--- src/rtl/unpack_1to8.sv ---
// Purpose : unpack 32-bit words into a stream of eight 4-bit nibbles.
// Latency : a word accepted into an empty block shows its first nibble right after the accepting edge.
// Backpr. : a one-word hold register takes a second word, and inrdy drops while that register is full.
//
// Ports:
//   clk, n_rst      - clock; reset is synchronous and active-low
//   flush           - synchronous clear of all data state (the ovf/udf sticky flags survive it)
//   inen, in, inrdy - word input; a word is accepted when inen && inrdy
//   outen, out      - nibble output; a nibble is consumed when outen && outvld
//   outvld, empty   - a nibble is available / nothing is held anywhere in the block
//   cnt             - nibbles left in the shift register (0..8)
//   ovf, udf        - sticky: word offered while full / nibble taken while invalid
module unpack_1to8 #(
  parameter bit MSB_FIRST = 1'b1
) (
  input  logic        clk,
  input  logic        n_rst,
  input  logic        flush,
  input  logic        inen,
  input  logic [31:0] in,
  output logic        inrdy,
  input  logic        outen,
  output logic [3:0]  out,
  output logic        outvld,
  output logic        empty,
  output logic [3:0]  cnt,
  output logic        ovf,
  output logic        udf
);

  logic [31:0] sr_q, sr_d;
  logic [31:0] hr_q, hr_d;
  logic [3:0]  cnt_q, cnt_d;
  logic        hv_q, hv_d;
  logic        ovf_q, ovf_d;
  logic        udf_q, udf_d;

  logic        consume;
  logic        accept;
  logic        last_slot;
  logic [31:0] sr_shifted;

  // All outputs are decoded from registered state only.
  assign inrdy  = !hv_q;
  assign outvld = (cnt_q != 4'd0);
  assign empty  = (cnt_q == 4'd0) && !hv_q;
  assign cnt    = cnt_q;
  assign ovf    = ovf_q;
  assign udf    = udf_q;

  always_comb begin
    out = 4'h0;
    if (cnt_q != 4'd0) begin
      out = MSB_FIRST ? sr_q[31:28] : sr_q[3:0];
    end
  end

  assign consume = outen && outvld;
  assign accept  = inen && inrdy;

  // The shift register may be reloaded on this edge when it is already empty,
  // or when its final nibble is consumed on this same edge. Reloading then
  // avoids a bubble cycle between consecutive words.
  assign last_slot = (cnt_q == 4'd0) || ((cnt_q == 4'd1) && consume);

  // Shift toward the output end; the vacated nibble is filled with zero.
  assign sr_shifted = MSB_FIRST ? {sr_q[27:0], 4'h0} : {4'h0, sr_q[31:4]};

  always_comb begin
    sr_d  = sr_q;
    hr_d  = hr_q;
    cnt_d = cnt_q;
    hv_d  = hv_q;
    ovf_d = ovf_q;
    udf_d = udf_q;

    if (flush) begin
      // Simultaneous inen/outen are ignored, so no sticky flag is set here.
      sr_d  = 32'h0;
      hr_d  = 32'h0;
      cnt_d = 4'd0;
      hv_d  = 1'b0;
    end else begin
      if (inen && !inrdy) begin
        ovf_d = 1'b1;
      end
      if (outen && !outvld) begin
        udf_d = 1'b1;
      end

      if (consume) begin
        sr_d  = sr_shifted;
        cnt_d = cnt_q - 4'd1;
      end

      if (last_slot) begin
        // A held word always takes priority over the input. The two cannot
        // both be pending, because inrdy is low whenever hv_q is set.
        if (hv_q) begin
          sr_d  = hr_q;
          cnt_d = 4'd8;
          hv_d  = 1'b0;
        end else if (accept) begin
          sr_d  = in;
          cnt_d = 4'd8;
        end
      end else if (accept) begin
        hr_d = in;
        hv_d = 1'b1;
      end
    end
  end

  always_ff @(posedge clk) begin
    if (!n_rst) begin
      sr_q  <= 32'h0;
      hr_q  <= 32'h0;
      cnt_q <= 4'd0;
      hv_q  <= 1'b0;
      ovf_q <= 1'b0;
      udf_q <= 1'b0;
    end else begin
      sr_q  <= sr_d;
      hr_q  <= hr_d;
      cnt_q <= cnt_d;
      hv_q  <= hv_d;
      ovf_q <= ovf_d;
      udf_q <= udf_d;
    end
  end

endmodule

--- config.mk ---
export PLATFORM = ihp-sg13g2
export DESIGN_NAME = unpack_1to8
export DESIGN_NICKNAME = d
export VERILOG_FILES = /design/src/rtl/unpack_1to8.sv
export SDC_FILE = /design/constraint.sdc
export NUM_CORES = 1
export LEC_CHECK = 0
export BUFFER_PORTS_ARGS = -buffer_cell sg13g2_buf_2
export CORE_UTILIZATION = 46
export DETAILED_ROUTE_END_ITERATION = 8
export GPL_ROUTABILITY_DRIVEN = 0
export GPL_TIMING_DRIVEN = 0
export PLACE_DENSITY = 0.69
export SLEW_MARGIN = 5
export SYNTH_ARGS = -nofsm -noshare
export SYNTH_HDL_FRONTEND = slang
export SYNTH_SLANG_ARGS = --single-unit
export TNS_END_PERCENT = 1
--- constraint.sdc ---
create_clock -name clk -period 2.4 [get_ports clk]
set_clock_uncertainty 0.05 [all_clocks]
set_input_delay 0.12 -clock clk [delete_from_list [all_inputs] [get_ports clk]]
set_output_delay 0.12 -clock clk [all_outputs]
set_load 0.05 [all_outputs]
### Word level (Yosys, flattened, before mapping)

Index checks and enable logic that the tools add are counted.

| cells by class | value |
|---|---|
| multiplexer cells | 9 |
| eq/ne operators | 1 |
| $add $sub $neg | 1 |
| bitwise gates (word level) | 3 |
| reductions and logical operators | 16 |

Operator list:

| cell | number |
|---|---|
| two-way mux 32 bit | 4 |
| two-way mux 4 bit | 5 |
| logical AND 1 bit | 6 |
| AND reduction 2 bit | 3 |
| == test 4 x 1 -> 1 bit (second input constant) | 1 |
| logical NOT 4 bit | 1 |
| nonzero test 4 bit | 1 |
| subtractor 4 x 1 -> 4 bit (second input constant) | 1 |
| inverter 1 bit | 3 |
| OR reduction 3 bit | 1 |
| logical NOT 1 bit | 2 |
| OR reduction 2 bit | 1 |
| logical OR 1 bit | 1 |

| word-level totals | value |
|---|---|
| bits of input ports | 37 |
| word-level logic and storage cells | 36 |
| flip-flop bits (word level) | 71 |

### Longest topological paths before layout

Gate-level depths: netlist (run 1).

| depth | value |
|---|---|
| word-level depth | 6 |
| mapped depth | 7 |
| gate-level depth less buffers | 5 |

### Worst setup path after synthesis (run 1)

No wires, ideal clock.

| timing path | value |
|---|---|
| kind | register -> register |
| start point | register cnt_q[0], in the netlist cnt[0] |
| end point | register sr_q[0] |
| setup time | 138 ps |
| data required time | 2212 ps |
| clock period less this slack | 1263 ps |
| cell stages (with the launch flop) | 7 |
| path slack | 1137 ps |
| arrival time | 1074 ps |
| path through | dfrbpq_1 nor4_2 inv_4 nand2_2 buf_8 nand2_2 a221oi_1 |

| on the way | value |
|---|---|
| cells in the longest elaborated chain, start to end | 6 |

Ends and longest elaborated chain:

| element | line | source |
|---|---|---|
| start: declaration | 33 | `logic [3:0] cnt_q, cnt_d;` |
| start signal: assignment | 125 | `cnt_q <= cnt_d;` |
| nonzero test 4 bit (*) | 45 | `assign outvld = (cnt_q != 4'd0);` |
| via outvld | 24 | `output logic outvld,` |
| logical AND 1 bit (*) | 58 | `assign consume = outen && outvld;` |
| two-way mux 32 bit | 91 | `if (consume) begin` |
| two-way mux 32 bit | 103 | `end else if (accept) begin` |
| two-way mux 32 bit | 99 | `if (hv_q) begin` |
| two-way mux 32 bit (*) | 96 | `if (last_slot) begin` |
| end signal: assignment | 123 | `sr_q <= sr_d;` |
| end: declaration | 31 | `logic [31:0] sr_q, sr_d;` |

Mark *: on every way through the listed nets, which the timed path passes. The rest lies on a longest branch.
A chain may end at the register's enable or synchronous reset.

### Worst setup path after layout (run 1)

| timing path | value |
|---|---|
| start point | register hv_q |
| end point | output empty |

| on the way | value |
|---|---|
| cells in the longest elaborated chain, start to end | 2 |

Ends and longest elaborated chain:

| element | line | source |
|---|---|---|
| start: declaration | 34 | `logic hv_q, hv_d;` |
| start signal: assignment | 126 | `hv_q <= hv_d;` |
| logical NOT 1 bit | 46 | `assign empty = (cnt_q == 4'd0) && !hv_q;` |
| logical AND 1 bit | 46 |  |
| end: declaration | 25 | `output logic empty,` |

No other way between the ends.

==> results of run 1 <==
## critical path, stage by stage, from the launching register on
cell and delay [ns]:
sg13g2_dfrbpq_1 0.17, sg13g2_buf_2 0.11, sg13g2_buf_2 0.11, sg13g2_buf_1 0.18, sg13g2_buf_1 0.15, sg13g2_buf_1 0.21
sg13g2_nor2_1 0.08, sg13g2_buf_2 0.15
## routing by layer
layer	GRT usage (%)	vias up	wire length, µm
Metal5	0	-	0
Metal4	0	0	767
Metal3	13.1	96	6490
Metal2	23.3	1627	8010
Metal1	-	1947	-
## logic make-up after synthesis
family	count (synthesis)	share of synthesized area, %
XOR/XNOR	1	0.210
other	1	0.105
AO/OA/AOI/OAI	158	21.9
flip-flops	71	50.4
AND/OR/NAND/NOR	158	20.8
buffers and inverters	50	6.52
## per-stage QoR
stage / cell area, µm² / hold slack, ns / utilization [%]
6_report: 9140 / 0.0977 / 61.9
3_5_place_dp: 8120 / 0.240 / 55.1
5_1_grt: 9140 / 0.110 / 61.9
3_3_place_gp: 7850 / 0.238 / 53.2
4_1_cts: 9140 / 0.0904 / 61.9
2_1_floorplan: 7410 / 0.160 / -
## state kept, by name, summed over array words and instances, names as in the netlist
register	flops
ovf	1
hv_q	1
hr_q	32
sr_q	32
udf	1
cnt	4
## worst min path at each step
stage,endpoint,cells after the start,startpoint
6_report,hv_q,4,inen
5_1_grt,cnt[2],5,outen
4_1_cts,hv_q,4,inen
3_5_place_dp,hr_q[29],2,hr_q[29]
3_3_place_gp,hr_q[7],2,hr_q[7]
2_1_floorplan,udf,1,n_rst
## power by group
part	internal, µW	switching [µW]
clock network	513	339
registers	1650	15.7
logic	136	182
total	2300	537
## layout by cell type, fill, tap and decap left out, types with 19 or more instances in the layout
master	n
sg13g2_a21oi_1	34
sg13g2_a22oi_1	28
sg13g2_buf_1	62
sg13g2_buf_2	61
sg13g2_buf_8	19
sg13g2_dfrbpq_1	71
sg13g2_dlygate4sd3_1	35
sg13g2_nand2_1	65
sg13g2_nand3b_1	28
sg13g2_nor2b_1	33
sg13g2_o21ai_1	90
sg13g2_tiehi	71
## timing repair
| item | CTS | global route |
|---|---|---|
| hold buffers | 35 | 0 |
| endpoints found under the setup margin | 0 | 0 |
| endpoints found under the hold margin | 34 | 0 |
## final cells by class
cell class                      instances  area, µm²
Inverter                                7       43.5
Timing Repair Buffer                  121       1280
Fill cell                             792       5610
Clock buffer                           17        392
Sequential cell                        71       3480
Buffer                                 43        406
Clock inverter                          9       49.0
Multi-Input combinational cell        317       2970
Tie cell                               71        515
==> qor.csv, run 1 <==
metric;value;unit
status;finished with violations;
violations_in_the_final_reports;max-fanout violations;
antenna_left;0;
finalHoldViolCount;0;
crit_path_end;empty;
setup_total_negative_slack;0;ns
fin_crit_sh;69.4;%
fp.dieW;158;µm
cts.reportedPaths.clkPinSlew;0.03;ns
grt_setup_unrepaired;no;
p_per_area;311;nW/µm²
synth_cell_type_count;28;
synth_sequential_area_ratio;50.4;%
fmax;0.601;GHz
site_row_count;32;
die_height;158;µm
worstRegToRegCells;7;
drive_above_1_share;14.2;%
grt_first_pass_wirelength;24500;µm
dpl.hpwl;11800;µm
final_total_pwr;2840;µW
post-route-min-period;1.67;ns
ff2ff_setup_slack;0.96;ns
critPathRequiredTime;2.23;ns
leading_cell_types_by_count_after_synthesis;sg13g2_o21ai_1 (90), sg13g2_dfrbpq_1 (71), sg13g2_nand2_1 (65);
synth_cells;439;
grt_overflow_total;0;
synth_area_per_cell;15.7;µm²
synth.most_common_cell;sg13g2_o21ai_1;
layout.cells.non_filler;656;
timing.hold.worst.class;input port to flip-flop;
total_cts_buffers;17;
postRouteWirelength;15300;µm
worst-setup-path-type;flip-flop to primary output;
synth_area;6900;µm²
dr.pass1.iters;4;
antenna_found_initial;0;
crit_path_start_kind;flip-flop;
synth-warning-count;1;
post-cts-setup-buffer-count;0;
clock_tree.buffer_depth;2;
grtUsageTotal;8.80;%
crit-reg2reg-capture;sr_q[1];
num_antenna_cells;0;
worst_setup_path_startpoint;hv_q;
maxCapViolCount;0;
setup.worst_path.end_class;primary output;
synth_top_cell_by_area;sg13g2_dfrbpq_1;
layout.nets;686;
reg2reg_from;cnt[0];
finalMaxSlewViolations;0;
wire_per_inst;23.3;µm
place.detailed.instances;595;
yosys_register_bits;71;
clock_latency;0.34;ns
taps;0;
cts_tree;done;
netlist_top_cells_area;sg13g2_dfrbpq_1 (50%), sg13g2_o21ai_1 (12%), sg13g2_nand2_1 (6.8%), sg13g2_nand3b_1 (5.2%), sg13g2_a21oi_1 (4.5%);
place_worst_setup_slack;0.959;ns
timing.slew.headroom;90.5;%
route.vias.total;3670;
drc_errors;0;
initial_core_util;46.8;%
post_drt_via_cell_ratio;5.59;
grt_max_degree;17;
smallest_setup_slack_after_layout;0.735;ns
die_area;24800;µm²
power.ir.vdd_worst;4.04;mV
power.leakage;0.399;µW
maximum_fanout_along_the_worst_path;8;
placement.io_buffers;48;
clockRootBuffer;sg13g2_buf_4;
layout-area-overhead-vs-synth;32.3;%
worst_slew_pin_slew;0.238;ns
critPathArrivalTime;1.50;ns
num_io_pins;50;
cts_resized;0;
timing.final.setup_violations;0;
vias_in_the_first_global_route;3798;
yosysTopAreaCellShare;50.4;%
synth_top_flop_cell;sg13g2_dfrbpq_1;
drt_first_iter_violations;204;
max_h_tree_level;4;
number_of_max_fanout_violations_in_the_final_report;1;
total_core_area;14700;µm²
cts.sinks;71;
Note: power is estimated with default switching activity, not from simulation.
==> run 2: changes to the inputs <==
PLACE_DENSITY = 0.71   (was 0.69)
clock period = 1.46 ns   (was 2.4 ns; I/O delays follow)
==> qor.csv, run 2 (synthesized netlist as in run 1, its figures left out) <==
metric;value;unit
timing.critical_path.cells;nor4_2 > inv_4 > nand2_2 > buf_8 > buf_1 > o21ai_1 > o21ai_1;
num_io_pins;50;
clock_tree.buffer_depth;2;
status;finished with violations;
dpl-instance-area;8120;µm²
final.fill_count;776;
max_h_tree_level;4;
setup.worst_path.end_class;flip-flop;
number_of_max_fanout_violations_in_the_final_report;1;
most_common_library_cell_in_the_layout_ignoring_fill_and_taps;sg13g2_o21ai_1;
detail_route.wirelength.metal2;7960;µm
timing.critical_path.max_delay_family;simple AND/OR/NAND/NOR gates;
layout.cells.non_filler;656;
violations_in_the_final_reports;max-fanout violations;
timing.slew.headroom;91.3;%
multiInputGateArea;2970;µm²
crit_path_start_kind;flip-flop;
drt_first_iter_violations;242;
layout-area-overhead-vs-synth;32.7;%
die_height;158;µm
holdPathStages;4;
layout.nets;686;
power.leakage;0.403;µW
final_total_pwr;4660;µW
taps;0;
cts.reportedPaths.clkPinSlew;0.03;ns
post-cts-setup-buffer-count;0;
vias_in_the_first_global_route;3895;
dpl.hpwl;11800;µm
wire_per_inst;23.1;µm
antenna_left;0;
layout.cells.most_common_list;sg13g2_o21ai_1 (90), sg13g2_dfrbpq_1 (71), sg13g2_tiehi (71), sg13g2_buf_2 (70), sg13g2_nand2_1 (65);
maximum_fanout_along_the_worst_path;8;
initial_core_util;46.8;%
timing.final.setup_violations;0;
most_common_cell_on_crit_path;sg13g2_o21ai_1;
total_cts_buffers;17;
critPathMaxStageDelay;0.25;ns
worst-setup-path-type;flip-flop to flip-flop;
postLayoutCellArea;9160;µm²
worst_slew_pin_slew;0.218;ns
critPathArrivalTime;1.53;ns
fmax;0.724;GHz
critPathRequiredTime;1.61;ns
finalHoldViolCount;0;
placement.io_buffers;48;
postRouteWirelength;15100;µm
site_row_count;32;
critPathSlowestCell;sg13g2_nor4_2;
finalMaxSlewViolations;0;
grt_first_pass_wirelength;24500;µm
worst_path_buf_inv;3;
clock_latency;0.33;ns
drive_above_1_share;15.9;%
grtUsageTotal;8.69;%
fp.dieW;158;µm
num_antenna_cells;0;
post-route-min-period;1.38;ns
grt_setup_unrepaired;yes;
p_per_area;508;nW/µm²
sequential_cell_area;3480;µm²
cts.sinks;71;
worstRegToRegCells;7;
power.ir.vdd_worst;12.2;mV
timing.hold.worst.class;input port to flip-flop;
grt_overflow_total;0;
drc_errors;0;
place.detailed.instances;595;
route.vias.total;3707;
total_core_area;14700;µm²
metal3_wirelength;6500;µm
post_drt_via_cell_ratio;5.65;
dr.pass1.iters;4;
maxCapViolCount;0;
grt_max_degree;17;
cp_num_cells;7;
die_area;24800;µm²
wl_metal4;670;µm
antenna_found_initial;0;
fin_crit_sh;94.6;%
clockRootBuffer;sg13g2_buf_4;
maxUsedRoutingLayer;Metal4;
cts_tree;done;
[run 2: tightest hold or removal path, cell delays in order]
cell and delay, ns:
sg13g2_buf_2 0.07, sg13g2_nand2b_2 0.12, sg13g2_o21ai_1 0.06, sg13g2_and2_1 0.08
[run 2: routing by layer]
layer,track usage (%),vias to the layer above
Metal3,13.4,111
Metal1,-,1946
Metal2,22.1,1650
Metal4,0.258,0
Metal5,0,-
[run 2: path summary, 6_finish.rpt]
path | startpoint | endpoint | slack [ns]
max | cnt[0] | sr_q[23] | 0.08
min | outen | cnt[0] | 0.05
min reg2reg | hr_q[10] | hr_q[10] | 0.25
max reg2reg | cnt[0] | sr_q[23] | 0.08
[run 2: what timing repair did]
action / 4_1_cts / 5_1_grt
gates resized for setup: 0 / 12
endpoints found under the hold margin: 34 / 0
hold buffers: 35 / 0
setup endpoints to repair: 0 / 34
[run 2: stage by stage]
step / TNS (ns) / utilization [%] / hold WS, ns / worst slack [ns]
finish: 0 / 62.1 / 0.0544 / 0.0787
global route: -0.0291 / 62.1 / 0.0403 / -0.0252
CTS: 0 / 61.9 / 0.0438 / 0.0249
detailed placement: 0 / 55.1 / 0.202 / 0.0354
global placement: 0 / 53.2 / 0.199 / 0.233
floorplan: 0 / - / 0.113 / 0.197
[run 2: cell type report]
class                           instances  area share (%)
Inverter                                7           0.475
Timing Repair Buffer                  121            14.3
Buffer                                 43            4.43
Clock buffer                           17            4.28
Clock inverter                          9           0.535
Multi-Input combinational cell        317            32.4
Tie cell                               71            5.62
Sequential cell                        71            38.0
[run 2: power breakdown]
part / switching, µW / internal (µW) / total, µW
clock: 547 / 844 / 1390
combinational: 296 / 229 / 525
sequential: 26.6 / 2710 / 2740
==> run 3: changes to the inputs <==
CORE_ASPECT_RATIO = 1.4   (was default)
PLACE_DENSITY = default   (was 0.71)
PLACE_DENSITY_LB_ADDON = 0.1   (was default)
==> qor.csv, run 3 (synthesized netlist as in run 1, its figures left out) <==
metric;value;unit
status;finished with violations;
violations_in_the_final_reports;max-fanout violations;
grt_overflow_total;0;
power.ir.vdd_worst;11.9;mV
cts_tree;done;
dr.pass1.iters;4;
max_h_tree_level;4;
cts.sinks;71;
final.fill_count;761;
drt_first_iter_violations;148;
route.vias.total;3683;
multiInputGateArea;2970;µm²
wl_metal4;408;µm
setup_total_negative_slack;0;ns
clockRootBuffer;sg13g2_buf_8;
antenna_left;0;
postLayoutCellArea;9540;µm²
antenna_found_initial;0;
die_area;24900;µm²
timing.hold.worst.class;input port to flip-flop;
layout.nets;688;
fin_crit_sh;93.5;%
setup.worst_path.end_class;flip-flop;
drc_errors;0;
grt_setup_unrepaired;no;
fmax;0.733;GHz
placement.io_buffers;48;
grt_max_degree;17;
layout-area-overhead-vs-synth;38.2;%
number_of_max_fanout_violations_in_the_final_report;1;
wire_per_inst;23.0;µm
grt_first_pass_wirelength;24000;µm
vias_in_the_first_global_route;3814;
clock_latency;0.30;ns
clock_tree.buffer_depth;2;
num_antenna_cells;0;
fp.dieW;139;µm
maxCapViolCount;0;
sequential_cell_area;3480;µm²
layout.cells.most_common_list;sg13g2_o21ai_1 (90), sg13g2_buf_2 (71), sg13g2_dfrbpq_1 (71), sg13g2_tiehi (71), sg13g2_nand2_1 (65);
site_row_count;37;
critPathRequiredTime;1.58;ns
critPathSlowestCell;sg13g2_dfrbpq_1;
critPathArrivalTime;1.49;ns
worst-setup-path-type;flip-flop to flip-flop;
crit_path_start_kind;flip-flop;
timing.final.setup_violations;0;
finalHoldViolCount;0;
post-route-min-period;1.36;ns
most_common_library_cell_in_the_layout_ignoring_fill_and_taps;sg13g2_o21ai_1;
maximum_fanout_along_the_worst_path;8;
finish.utilization;66.1;%
worst_slew_pin_slew;0.248;ns
most_common_cell_on_crit_path;sg13g2_buf_1;
timing.slew.headroom;90.1;%
post_drt_via_cell_ratio;5.60;
timing.critical_path.cells;nor3_2 > and2_1 > buf_2 > buf_1 > buf_1 > nand3b_1 > o21ai_1;
ff2ff_setup_slack;0.1;ns
drive_above_1_share;16.0;%
p_per_area;589;nW/µm²
dpl.hpwl;11600;µm
dpl-instance-area;8120;µm²
die_height;180;µm
metal3_wirelength;6290;µm
grtUsageTotal;8.71;%
hold_ws;0.0804;ns
power.leakage;0.363;µW
total_cts_buffers;17;
finalMaxSlewViolations;0;
detail_route.wirelength.metal2;8450;µm
cts.reportedPaths.clkPinSlew;0.03;ns
postRouteWirelength;15200;µm
total_core_area;14400;µm²
initial_core_util;47.8;%
critPathMaxStageDelay;0.23;ns
taps;0;
num_io_pins;50;
## run 3: worst max-delay path, delay by kind of cell, from the launching register on
| kind | cells | cell delay, ns |
|---|---|---|
| AO/OA/AOI/OAI | 1 | 0.05 |
| flip-flops | 1 | 0.23 |
| buffers and inverters | 3 | 0.44 |
| AND/OR/NAND/NOR | 3 | 0.47 |
## run 3: layout make-up
class                   count  area share (%)
repair buffers            123            13.8
clock inverters             9           0.514
tie cells                  71            5.40
flip-flops and latches     71            36.5
multi-input cells         317            31.2
clock buffers              17            7.86
plain buffers              43            4.28
inverters                   7           0.457
## run 3: metal layers
| metal | vias to the layer above | track usage [%] | part of all wire (%) |
|---|---|---|---|
| Metal5 | - | 0 | 0 |
| Metal4 | 0 | 0.327 | 2.7 |
| Metal2 | 1652 | 23.5 | 56 |
| Metal1 | 1955 | - | - |
| Metal3 | 76 | 12.6 | 42 |
## run 3: where the power goes
group          switching (µW)  internal, µW  total (µW)
logic                     294           228         522
clock network             698          1660        2350
registers                25.9          2720        2740
## run 3: what timing repair did
| action | 4_1_cts | 5_1_grt |
|---|---|---|
| endpoints found under the setup margin | 1 | 30 |
| gates resized for setup | 2 | 11 |
| hold buffers | 35 | 0 |
| setup buffers | 0 | 2 |
| pin swaps | 0 | 2 |
| endpoints found under the hold margin | 34 | 0 |
## run 3: worst paths after layout
check | depth (start not counted) | endpoint | startpoint
setup / recovery | 7 | sr_q[30] | cnt[1]
hold / removal | 5 | udf | outen
setup reg to reg | 7 | sr_q[30] | cnt[1]
hold reg to reg | 2 | hr_q[6] | hr_q[6]
## run 3: through the flow
stage          total power, µW  setup slack [ns]  cells
2_1_floorplan             3050             0.197    509
3_3_place_gp              3180             0.209    557
3_5_place_dp              3220           0.00397    595
4_1_cts                   5640         0.0000636    656
5_1_grt                   5790           0.00124    658
6_report                  5620            0.0951    658
